[config.mk]
export PLATFORM = asap7
export DESIGN_NAME = bcd_tick_counter_flat
export DESIGN_NICKNAME = d
export VERILOG_FILES = /design/src/rtl/seg_pkg.sv /design/src/rtl/bcd_tick_counter_if.sv /design/src/rtl/bcd_digit.sv /design/src/rtl/bcd_tick_counter.sv /design/src/flat_wrapper.sv
export SDC_FILE = /design/constraint.sdc
export NUM_CORES = 1
export LEC_CHECK = 0
export ABC_AREA = 0
export BUFFER_PORTS_ARGS = -buffer_cell BUFx2_ASAP7_75t_R
export CORE_ASPECT_RATIO = 1.4
export CORE_UTILIZATION = 25
export CORNER = BC
export CTS_CLUSTER_DIAMETER = 50
export DETAILED_ROUTE_END_ITERATION = 10
export GPL_TIMING_DRIVEN = 1
export PLACE_DENSITY = 0.47
export SYNTH_ARGS = -nofsm -noshare
export SYNTH_HDL_FRONTEND = slang
export SYNTH_HIERARCHICAL = 1
export SYNTH_MINIMUM_KEEP_SIZE = 0
export SYNTH_SLANG_ARGS = --single-unit
[constraint.sdc]
# times in ps, capacitances in fF
create_clock -name clk -period 680 [get_ports clk]
set_input_delay 34 -clock clk [delete_from_list [all_inputs] [get_ports clk]]
set_output_delay 34 -clock clk [all_outputs]
set_load 1 [all_outputs]
[src/rtl/seg_pkg.sv]
// seg_pkg: shared BCD digit types and helpers for the counter and segment decoder
package seg_pkg;
  localparam int BCD_W = 4;
  localparam logic [BCD_W-1:0] BCD_MAX = 4'd9;
  typedef logic [BCD_W-1:0] bcd_digit_t;
  function automatic bcd_digit_t bcd_sat(bcd_digit_t d);
    return (d > BCD_MAX) ? BCD_MAX : d;
  endfunction
endpackage

[src/rtl/bcd_tick_counter_if.sv]
// bcd_tick_counter_if: control inputs and count/strobe outputs of the BCD tick counter
interface bcd_tick_counter_if #(parameter int DIGITS = 4);
  logic en;
  logic dir;
  logic clr;
  logic load;
  logic [4*DIGITS-1:0] load_val;
  logic [4*DIGITS-1:0] bcd_num;
  logic tick;
  logic wrap;
  modport master (output en, dir, clr, load, load_val, input bcd_num, tick, wrap);
  modport slave (input en, dir, clr, load, load_val, output bcd_num, tick, wrap);
endinterface

[src/rtl/bcd_digit.sv]
// bcd_digit: one BCD digit of next-value logic with ripple carry/borrow
module bcd_digit
  import seg_pkg::*;
(
  input  bcd_digit_t i_digit,
  input  logic       inc,
  input  logic       dec,
  input  logic       cin,
  output bcd_digit_t o_digit,
  output logic       cout
);
  logic w_max, w_min;
  assign w_max = i_digit == BCD_MAX;
  assign w_min = i_digit == '0;
  assign o_digit = !cin ? i_digit :
                   inc  ? (w_max ? '0 : i_digit + 4'd1) :
                   dec  ? (w_min ? BCD_MAX : i_digit - 4'd1) : i_digit;
  assign cout = cin & ((inc & w_max) | (dec & w_min));
endmodule

[src/rtl/bcd_tick_counter.sv]
// bcd_tick_counter: prescaled DIGITS-wide BCD up/down counter with tick and wrap strobes
module bcd_tick_counter
  import seg_pkg::*;
#(
  parameter int TICK_CYCLES = 25_000_000,
  parameter int DIGITS      = 4
) (
  input logic clk,
  input logic rst,
  bcd_tick_counter_if.slave bus
);
  localparam int PW = $clog2(TICK_CYCLES);
  localparam logic [PW-1:0] P_LAST = PW'(TICK_CYCLES - 1);
  logic [PW-1:0] r_pcnt;
  logic [BCD_W*DIGITS-1:0] r_bcd, w_next, w_load;
  logic [DIGITS:0] w_chain;
  logic r_tick, r_wrap, w_step;
  assign w_step = bus.en && r_pcnt == P_LAST;
  // the least significant digit always moves on a step; higher digits follow the ripple
  assign w_chain[0] = 1'b1;
  for (genvar i = 0; i < DIGITS; i++) begin : g_dig
    bcd_digit u_dig (
      .i_digit(r_bcd[BCD_W*i +: BCD_W]),
      .inc    (bus.dir),
      .dec    (!bus.dir),
      .cin    (w_chain[i]),
      .o_digit(w_next[BCD_W*i +: BCD_W]),
      .cout   (w_chain[i+1])
    );
    assign w_load[BCD_W*i +: BCD_W] = bcd_sat(bus.load_val[BCD_W*i +: BCD_W]);
  end
  always_ff @(posedge clk or posedge rst) begin
    if (rst) begin
      r_pcnt <= '0;
      r_bcd  <= '0;
      r_tick <= 1'b0;
      r_wrap <= 1'b0;
    end else begin
      r_tick <= 1'b0;
      r_wrap <= 1'b0;
      if (bus.clr) begin
        r_pcnt <= '0;
        r_bcd  <= '0;
      end else if (bus.load) begin
        r_pcnt <= '0;
        r_bcd  <= w_load;
      end else if (bus.en) begin
        r_pcnt <= w_step ? '0 : r_pcnt + 1'b1;
        if (w_step) begin
          r_bcd  <= w_next;
          r_tick <= 1'b1;
          r_wrap <= w_chain[DIGITS];
        end
      end
    end
  end
  assign bus.bcd_num = r_bcd;
  assign bus.tick    = r_tick;
  assign bus.wrap    = r_wrap;
endmodule

[src/flat_wrapper.sv]
// flat-port wrapper written by rule: the top's interface ports become plain ports
module bcd_tick_counter_flat import seg_pkg::*;
#(
  parameter int TICK_CYCLES = 25_000_000,
  parameter int DIGITS      = 4
)
  (clk, rst, bus_en, bus_dir, bus_clr, bus_load, bus_load_val, bus_bcd_num, bus_tick, bus_wrap);
  bcd_tick_counter_if #(.DIGITS(DIGITS)) bus_i ();
  input logic clk;
  input logic rst;
  input wire logic [$bits(bus_i.en)-1:0] bus_en;
  input wire logic [$bits(bus_i.dir)-1:0] bus_dir;
  input wire logic [$bits(bus_i.clr)-1:0] bus_clr;
  input wire logic [$bits(bus_i.load)-1:0] bus_load;
  input wire logic [$bits(bus_i.load_val)-1:0] bus_load_val;
  output wire logic [$bits(bus_i.bcd_num)-1:0] bus_bcd_num;
  output wire logic [$bits(bus_i.tick)-1:0] bus_tick;
  output wire logic [$bits(bus_i.wrap)-1:0] bus_wrap;
  assign bus_i.en = bus_en;
  assign bus_i.dir = bus_dir;
  assign bus_i.clr = bus_clr;
  assign bus_i.load = bus_load;
  assign bus_i.load_val = bus_load_val;
  assign bus_bcd_num = bus_i.bcd_num;
  assign bus_tick = bus_i.tick;
  assign bus_wrap = bus_i.wrap;
  bcd_tick_counter #(.TICK_CYCLES(TICK_CYCLES), .DIGITS(DIGITS)) u_core (.clk(clk), .rst(rst), .bus(bus_i));
endmodule
==> results of run 1 <==
==> metal layers <==
metal  track usage  wire length [um]  up-vias
M7               0                 0        -
M6               0                 0        0
M5         0.01129                19        0
M4         0.01499                72       21
M3          0.1144               613      183
M2          0.1168               467     2255
M1               -                 -     1501
==> final timing paths <==
check | to | startpoint | slack, ps | depth (start not counted)
max in group asynchronous | u_core/bus.tick | rst | 636 | 3
min in group asynchronous | u_core/bus.bcd_num[2] | rst | 19 | 3
worst min register to register | u_core/r_pcnt[14] | u_core/r_pcnt[14] | 48 | 2
worst min-delay path | u_core/bus.bcd_num[11] | bus_load_val[11] | 17 | 3
worst max register to register | u_core/bus.bcd_num[14] | u_core/bus.bcd_num[3] | 341 | 13
worst max-delay path | u_core/bus.bcd_num[14] | bus_dir | 271 | 13
==> registers in the layout, summed over array words and instances, names as in the netlist <==
| register | count |
|---|---|
| u_core/bus.tick | 1 |
| u_core/r_pcnt | 25 |
| u_core/bus.bcd_num | 16 |
| u_core/bus.wrap | 1 |
==> cell families after synthesis <==
kind of cell,share of synthesized area
AO/OA/AOI/OAI,0.2290
XOR/XNOR,0.05409
buffers and inverters,0.1064
flip-flops,0.3216
other,0.0008631
AND/OR/NAND/NOR,0.2880
==> final cells by class <==
type | count | area [um2] | area share
tap | 124 | 3.616 | 0.06288
multi-input combinational | 279 | 28.94 | 0.5033
tie | 44 | 1.925 | 0.03347
clock buffer | 8 | 0.9331 | 0.01623
sequential | 43 | 16.30 | 0.2835
inverter | 56 | 2.858 | 0.04970
timing repair buffer | 40 | 2.931 | 0.05096
==> placed cells by master, fill, tap and decap left out, drive strengths merged <==
master / synthesis / layout
OR2: 4 / 4
NAND3: 4 / 4
XNOR2: 8 / 8
AOI21: 4 / 4
NAND2: 18 / 18
OR5: 8 / 8
OA211: 12 / 12
BUF: 22 / 48
OR4: 7 / 7
AO32: 12 / 12
AND4: 4 / 4
TIEHI: 1 / 44
AND3: 52 / 52
DFFASRHQN: 43 / 43
AO22: 4 / 4
AO221: 4 / 4
NOR2: 10 / 10
OA21: 20 / 20
OR3: 27 / 27
AND2: 21 / 21
OAI21: 18 / 18
NOR3: 1 / 1
AOI22: 4 / 4
XOR2: 9 / 9
INV: 56 / 56
AO21: 28 / 28
==> power groups by stage <==
stage / sequential [uW] / clock (uW) / combinational [uW]
2_1_floorplan: 65.4 / 0 / 59.1
3_3_place_gp: 65.5 / 0 / 70.9
3_5_place_dp: 65.5 / 0 / 70.9
4_1_cts: 63.7 / 66.4 / 71.1
5_1_grt: 63.8 / 69.4 / 74.6
6_report: 63.7 / 65.1 / 71.0
==> through the flow <==
step	instances	hold slack (ps)	instance area, um2	util
final	594	17.39	57.50	0.2865
after global routing	594	15.81	57.50	0.2865
after CTS	594	16.37	57.50	0.2865
after detailed placement	586	48.35	56.57	0.2819
after global placement	586	47.88	56.57	0.2819
after floorplan	444	46.01	52.56	-
==> worst register-to-register path, delay by kind of cell (launching register included) <==
kind | cells | stage delay [ps]
buffers and inverters | 2 | 40
and+or+nand+nor | 4 | 76
AOI/OAI and AO/OA | 7 | 174
DFF | 1 | 48
==> flow_summary.toml, run 1 <==
[timing]
min_period_over_period = 0.6021
final-setup-viol-count = 0
drv_slew = 0
setup_tns_ps = 0
max_freq_mhz = 2443
setup_ws_ps = 270.6
final_hold_viol_count = 0
grt_setup_unrepaired = "no"
tightestPinTransition_ps = 159.6
layout_min_cycle_time_ps = 409.4
finalClockSkew_ps = 2.566
slew_headroom = 0.5012

[clock_tree]
ctsLongestPathBuffers = 2
cts.sinks = 43
clk_pin_slew_ps = 20
htreeDepth = 2
cts_tree = "done"
cts_setup_buffers = 0
numCtsBuffers = 5
cts_root_buf = "BUFx4"
clk_latency_ps = 44
hold_buffers = 0
cts_resized = 0

[worst_setup_path]
critPathLaunchType = "input port"
crit_family = "compound AO/OA/AOI/OAI gates"
crit_arrival_ps = 450
slowest_stage = "INVx1"
crit_chain = "BUFx2 -> INVx1 -> AND3x1 -> OA211x2 -> AND2x2 -> OA211x2 -> AND2x2 -> OA211x2 -> AND2x2 -> AO22x2 -> AO32x1 -> AO21x1 -> OA21x2"
cp_max_fo = 37
critPathKind = "input port to flop"
crit_buf_inv = 2
endpoint_kind = "flop"
slowest_delay_ps = 81
crit_required_ps = 721

[pwr]
total_power_uw = 199.7
p_int_uw = 125.5
power_density_nw_per_um2 = 3473
combPwrFrac = 0.355
seqPwrFrac = 0.319
p_clk_frac = 0.326
ir_drop_mv = 1.058
switching_share = 0.3715
switching_power_uw = 74.20
leakage_uw = 0.02850

[worst_hold_path]
hp-class = "input port to flop"

[placed_design]
place_hpwl_um = 845.5
gp_congestion = 0.5535
io_buffers = 39
dp_slack_ps = 233.0

[floorplanning]
dieArea_um2 = 264.5
core_area_um2 = 200.7
ios = 40
chipHeight_um = 18.85
rows = 62
die_x_um = 14.03
initial_core_util = 0.2525

[routing]
route.detailed.drc = 0
vias = 3960
first_iter_violations = 76
ant_nets = 0
drt-total-wl_um = 1172
routedWlPerCell_um = 1.973
dr.pass1.iters = 3
via_per_inst = 6.667

[synth]
ys.flop_type = "DFFASRHQNx1"
synth.lib_cells_used.distinct = 36
syn_area_um2 = 50.68
ys_seq_elements = 43
syn_area_per_cell_um2 = 0.1264
synth_most_common_cell = "AND3x1"
ys_warn_count = 37
netlist_instances = 401
seq_area_frac_synth = 0.3216
async_flop_share = 1.000
synth_common_cells = "AND3x1, DFFASRHQNx1, INVx1"
yosys.area.top_type = "DFFASRHQNx1"
ys_top_cells_by_area = "DFFASRHQNx1, AND3x1, AO21x1, OR3x1, OAI21x1"
synth_top_area_frac = 0.3216

[global_route]
grt_pass1_wl_um = 1827
grt_pass1_vias = 3618
track_usage = 0.05334
grt_max_degree = 44
overflow = 0

[layout]
layout-drive-gt1-share = 0.3106
syn2layout_area_growth_pct = 13.46
final.fill_count = 959
fin_nets = 491
diodes = 0

[run]
drv_cap = 0

[status]
status = "finished, final reports clean"
Note: power is estimated with default switching activity, not from simulation.
==> inputs of run 2 (changes only) <==
--- a/config.mk
+++ b/config.mk
@@ -13,7 +13,7 @@
 export CTS_CLUSTER_DIAMETER = 50
 export DETAILED_ROUTE_END_ITERATION = 10
 export GPL_TIMING_DRIVEN = 1
-export PLACE_DENSITY = 0.47
+export PLACE_DENSITY = 0.48
 export SYNTH_ARGS = -nofsm -noshare
 export SYNTH_HDL_FRONTEND = slang
 export SYNTH_HIERARCHICAL = 1
==> constraint.sdc (replaced) <==
# times in ps, capacitances in fF
create_clock -name clk -period 370 [get_ports clk]
set_input_delay 18.5 -clock clk [delete_from_list [all_inputs] [get_ports clk]]
set_output_delay 18.5 -clock clk [all_outputs]
set_load 1 [all_outputs]
==> run 2 against run 1 <==
Sequential power increased by 84%; combinational power increased by 86%; clock skew is 1.1 ps higher; clock-buffer cell count is 2 lower; via count rose by 0.58%; non-clock buffer count increased by 5; critical path depth unchanged; die area unchanged; global-route usage rose by 0.20 points; critical endpoint unchanged; worst setup slack worse by 240 ps.
==> flow_summary.toml, run 2 (synthesis results as in run 1) <==
[pwr]
p_clk_frac = 0.290
total_power_uw = 350.2
ir_drop_mv = 1.571
combPwrFrac = 0.377
switching_power_uw = 140.8
p_int_uw = 209.4
power_density_nw_per_um2 = 6068
seqPwrFrac = 0.334
leakage_uw = 0.02870
switching_share = 0.4021

[routing]
vias = 3983
ant_nets = 0
route.detailed.drc = 0
routedWlPerCell_um = 2.015
via_per_inst = 6.649
first_iter_violations = 95
dr.pass1.iters = 4
drt-total-wl_um = 1207

[global_route]
overflow = 0
top_usage_layer = "M2"
grt_pass1_vias = 3693
track_usage = 0.05536
grt_max_degree = 44
grt_pass1_wl_um = 1881
gr-usage-m4 = 0.01226
globalRoutem3Util = 0.1208
use_m2 = 0.1219

[layout]
largest_register = "u_core/r_pcnt"
fin_nets = 496
layout-drive-gt1-share = 0.3179
multi_input_area_um2 = 28.94
seq_area_um2 = 16.30
final.fill_count = 958
stdcell_area_um2 = 57.72
mostFrequentLayoutCells = "AND3x1, TIEHIx1, DFFASRHQNx1, BUFx2, INVx1"
final_common_cell = "AND3x1"
largest_reg_flops = 25
syn2layout_area_growth_pct = 13.90
diodes = 0
final_cells = 599

[timing]
max_freq_mhz = 2970
final_hold_viol_count = 0
final-setup-viol-count = 0
tightestPinTransition_ps = 107.0
min_period_over_period = 0.9100
holdWs_ps = 1.341
slew_headroom = 0.6656
drv_slew = 0
layout_min_cycle_time_ps = 336.7
grt_setup_unrepaired = "no"
setup_tns_ps = 0
finalClockSkew_ps = 3.716

[placed_design]
gp_congestion = 0.5522
placed_area_um2 = 56.92
io_buffers = 39
place_hpwl_um = 873.9
dp.cells = 590

[floorplanning]
dieArea_um2 = 264.5
core_area_um2 = 200.7
rows = 62
die_x_um = 14.03
ios = 40
chipHeight_um = 18.85
initial_core_util = 0.2525

[clock_tree]
clk_pin_slew_ps = 21
ctsLongestPathBuffers = 2
clk_latency_ps = 45
cts_setup_buffers = 0
numCtsBuffers = 5
cts.sinks = 43
cts_root_buf = "BUFx4"
cts_tree = "done"
htreeDepth = 2

[worst_setup_path]
reg2reg_setup_slack_ps = 33
crit_required_ps = 411
cp_max_fo = 6
critPathKind = "flop to flop"
crit_chain = "INVx1 -> INVx3 -> AND3x1 -> OA211x2 -> AND2x2 -> OA211x2 -> AND2x2 -> OA211x2 -> AND2x2 -> AO22x2 -> AO32x1 -> AO21x1 -> OA21x2"
crit_arrival_ps = 378
endpoint_kind = "flop"
critPathLaunchType = "flop"
slowest_delay_ps = 48
crit_end = "u_core/bus.bcd_num[14]"
slowest_stage = "DFFASRHQNx1"
r2r-end = "u_core/bus.bcd_num[14]"
reg2regPathDepth = 13
reg2reg_from = "u_core/bus.bcd_num[3]"
worstSetupStartpoint = "u_core/bus.bcd_num[3]"

[worst_hold_path]
hp-class = "input port to flop"
min-delay-start = "bus_load_val[7]"

[run]
drv_cap = 0

[status]
status = "finished, final reports clean"
[run 2: changes by cell type in the layout (fill, tap and decap cells not counted)]
cell / previous run / this run
BUFx2: 40 / 41
BUFx3: 1 / 5
BUFx8: 2 / 0
INVx3: 4 / 6
[run 2: power groups by stage]
| stage | sequential (uW) | clock (uW) | combinational, uW |
|---|---|---|---|
| final | 117 | 101 | 132 |
| after floorplan | 120 | 0 | 109 |
| after detailed placement | 120 | 0 | 132 |
| after global routing | 117 | 109 | 138 |
| after global placement | 120 | 0 | 131 |
| after CTS | 117 | 104 | 132 |
[run 2: metal layers]
| metal | up-vias | wire length, um |
|---|---|---|
| M1 | 1511 | - |
| M2 | 2282 | 481 |
| M3 | 172 | 642 |
| M4 | 18 | 66 |
| M5 | 0 | 17 |
| M6 | 0 | 0 |
| M7 | - | 0 |
[run 2: per-stage QoR]
step                setup WS (ps)  utilization
floorplan                   20.08            -
global placement            40.38       0.2836
detailed placement          36.90       0.2836
CTS                         34.41       0.2873
global route                25.98       0.2876
finish                      33.29       0.2876
[run 2: area by class of cell]
type | instances | share of cell area
Timing Repair Buffer | 45 | 0.05810
Inverter | 56 | 0.04951
Clock inverter | 2 | 0.002526
Tie cell | 44 | 0.03334
Clock buffer | 6 | 0.01010
Multi-Input combinational cell | 279 | 0.5014
Tap cell | 124 | 0.06264
Sequential cell | 43 | 0.2824
[run 2: worst min path at each step]
stage | endpoint | slack, ps | cells past startpoint
floorplan | u_core/bus.bcd_num[11] | 34 | 2
global placement | u_core/r_pcnt[14] | 48 | 2
detailed placement | u_core/r_pcnt[14] | 48 | 2
CTS | u_core/bus.bcd_num[11] | 0.5 | 3
global route | u_core/bus.bcd_num[7] | 0.4 | 3
finish | u_core/bus.bcd_num[7] | 1 | 3
[run 2: critical path, delay by kind of cell (launching register included)]
family,cells,cell delay (ps)
compound gates,7,171
buf+inv,2,37
simple gates,4,74
flops,1,48
[run 2: repair_timing]
item,4_1_cts,5_1_grt
hold endpoints to repair,0,1
hold buffers,0,1
resized for setup,0,0
==> inputs of run 3 (changes only) <==
--- a/config.mk
+++ b/config.mk
@@ -12,8 +12,9 @@
 export CORNER = BC
 export CTS_CLUSTER_DIAMETER = 50
 export DETAILED_ROUTE_END_ITERATION = 10
-export GPL_TIMING_DRIVEN = 1
+export GPL_TIMING_DRIVEN = 0
 export PLACE_DENSITY = 0.48
+export REMOVE_ABC_BUFFERS = 1
 export SYNTH_ARGS = -nofsm -noshare
 export SYNTH_HDL_FRONTEND = slang
 export SYNTH_HIERARCHICAL = 1
==> run 3 against run 2 <==
Clock skew fell by 0.93 ps; fmax down 6.8%; sequential share of layout area decreased by 0.085 points; highest routed layer unchanged.
==> flow_summary.toml, run 3 (synthesis results as in run 1) <==
[clock_tree]
cts_setup_buffers = 0
cts.sinks = 43
numCtsBuffers = 5
cts_tree = "done"
clk_latency_ps = 42
clk_pin_slew_ps = 19
htreeDepth = 2
ctsLongestPathBuffers = 2
cts_root_buf = "BUFx4"

[worst_setup_path]
crit_required_ps = 409
critPathLaunchType = "input port"
endpoint_kind = "flop"
worstSetupStartpoint = "bus_dir"
cp_max_fo = 37
critPathKind = "input port to flop"
r2r-end = "u_core/bus.bcd_num[13]"
crit_end = "u_core/bus.bcd_num[13]"
reg2reg_setup_slack_ps = 23
reg2reg_from = "u_core/bus.bcd_num[3]"
reg2regPathDepth = 14
crit_arrival_ps = 400

[timing]
layout_min_cycle_time_ps = 361.5
final_hold_viol_count = 0
grt_setup_unrepaired = "no"
holdWs_ps = 3.528
tightestPinTransition_ps = 157.7
max_freq_mhz = 2767
final-setup-viol-count = 0
slew_headroom = 0.5072
min_period_over_period = 0.9769
finalClockSkew_ps = 2.782
drv_slew = 0

[layout]
largest_reg_flops = 25
largest_register = "u_core/r_pcnt"
final.fill_count = 1022
diodes = 0
final_cells = 596
syn2layout_area_growth_pct = 14.24
layout-drive-gt1-share = 0.3157
final_common_cell = "AND3x1"
multi_input_area_um2 = 28.94
seq_area_um2 = 16.30
fin_nets = 493
mostFrequentLayoutCells = "AND3x1, TIEHIx1, DFFASRHQNx1, BUFx2, INVx1"

[pwr]
ir_drop_mv = 1.793
leakage_uw = 0.02887
power_density_nw_per_um2 = 6315

[floorplanning]
ios = 40
core_area_um2 = 200.7
die_x_um = 14.03
chipHeight_um = 18.85
initial_core_util = 0.2525
dieArea_um2 = 264.5
rows = 62

[global_route]
track_usage = 0.05115
overflow = 0
grt_pass1_wl_um = 1772
grt_pass1_vias = 3522
grt_max_degree = 44

[placed_design]
dp.cells = 585
io_buffers = 39
gp_congestion = 0.5493
place_hpwl_um = 817.8

[worst_hold_path]
min-delay-start = "bus_load_val[11]"
hp-class = "input port to flop"

[routing]
first_iter_violations = 121
routedWlPerCell_um = 1.899
wl_m2_um = 455
route.m4.wl_um = 54
dr.pass1.iters = 3
m3WireLength_um = 602
drt-total-wl_um = 1132
route.detailed.drc = 0
vias = 3902
via_per_inst = 6.547
ant_nets = 0

[run]
drv_cap = 0

[status]
status = "finished, final reports clean"
==> run 3: changes by cell type in the layout (fill, tap and decap cells not counted), sizes merged <==
cell | previous run | this run
INV | 58 | 56
BUF | 51 | 50
==> run 3: cell type report <==
type | instances | area share
multi-input cells | 279 | 0.4999
repair buffers | 42 | 0.05691
flip-flops and latches | 43 | 0.2815
clock buffers | 8 | 0.01612
tie cells | 44 | 0.03324
well taps | 124 | 0.06245
inverters | 56 | 0.04986
==> run 3: power breakdown <==
part / leakage [uW] / internal (uW) / total, uW / switching [uW]
sequential: 0.00446 / 114 / 117 / 2.88
combinational: 0.0237 / 57.6 / 132 / 74.5
clock: 0.000728 / 60.1 / 116 / 56.3
==> run 3: worst min path at each step <==
stage	endpoint	slack (ps)	depth (start not counted)
floorplan	u_core/bus.bcd_num[11]	34	2
global placement	u_core/r_pcnt[14]	48	2
detailed placement	u_core/r_pcnt[14]	48	2
CTS	u_core/bus.bcd_num[11]	2	3
global route	u_core/bus.bcd_num[11]	2	3
finish	u_core/bus.bcd_num[11]	4	3
==> run 3: metrics by stage <==
| step | power (uW) | setup WS (ps) | setup TNS, ps | area [um2] | util |
|---|---|---|---|---|---|
| final | 365.6 | 8.539 | 0 | 57.90 | 0.2885 |
| after global routing | 379.8 | 3.362 | 0 | 57.90 | 0.2885 |
| after CTS | 367.3 | 1.801 | 0 | 57.43 | 0.2862 |
| after detailed placement | 250.7 | -75.90 | -348.9 | 56.48 | 0.2815 |
| after global placement | 249.8 | -74.24 | -348.4 | 56.48 | 0.2815 |
| after floorplan | 220.6 | 49.44 | 0 | 50.02 | - |
==> run 3: what timing repair did <==
item                                   in CTS  in global routing
endpoints found under the hold margin       0                 12
setup endpoints to repair                   4                  3
gates resized for setup                     1                  1
hold buffers                                0                  1
==> run 3: per-layer routing <==
| metal | GRT usage | part of all wire |
|---|---|---|
| M2 | 0.1144 | 0.40 |
| M3 | 0.1106 | 0.53 |
| M4 | 0.01120 | 0.048 |
| M5 | 0.01022 | 0.018 |
| M6 | 0 | 0 |
| M7 | 0 | 0 |
==> run 3: worst max-delay path, cell delays in order <==
cell and delay, ps:
BUFx2 59, INVx3 45, AND3x1 24, OA211x2 31
AND2x2 21, OA211x2 37, AND2x2 21, OA211x2 37
OA21x2 20, NOR2x1 10, AOI21x1 8, AO32x1 23
AO21x1 17, OA21x2 13
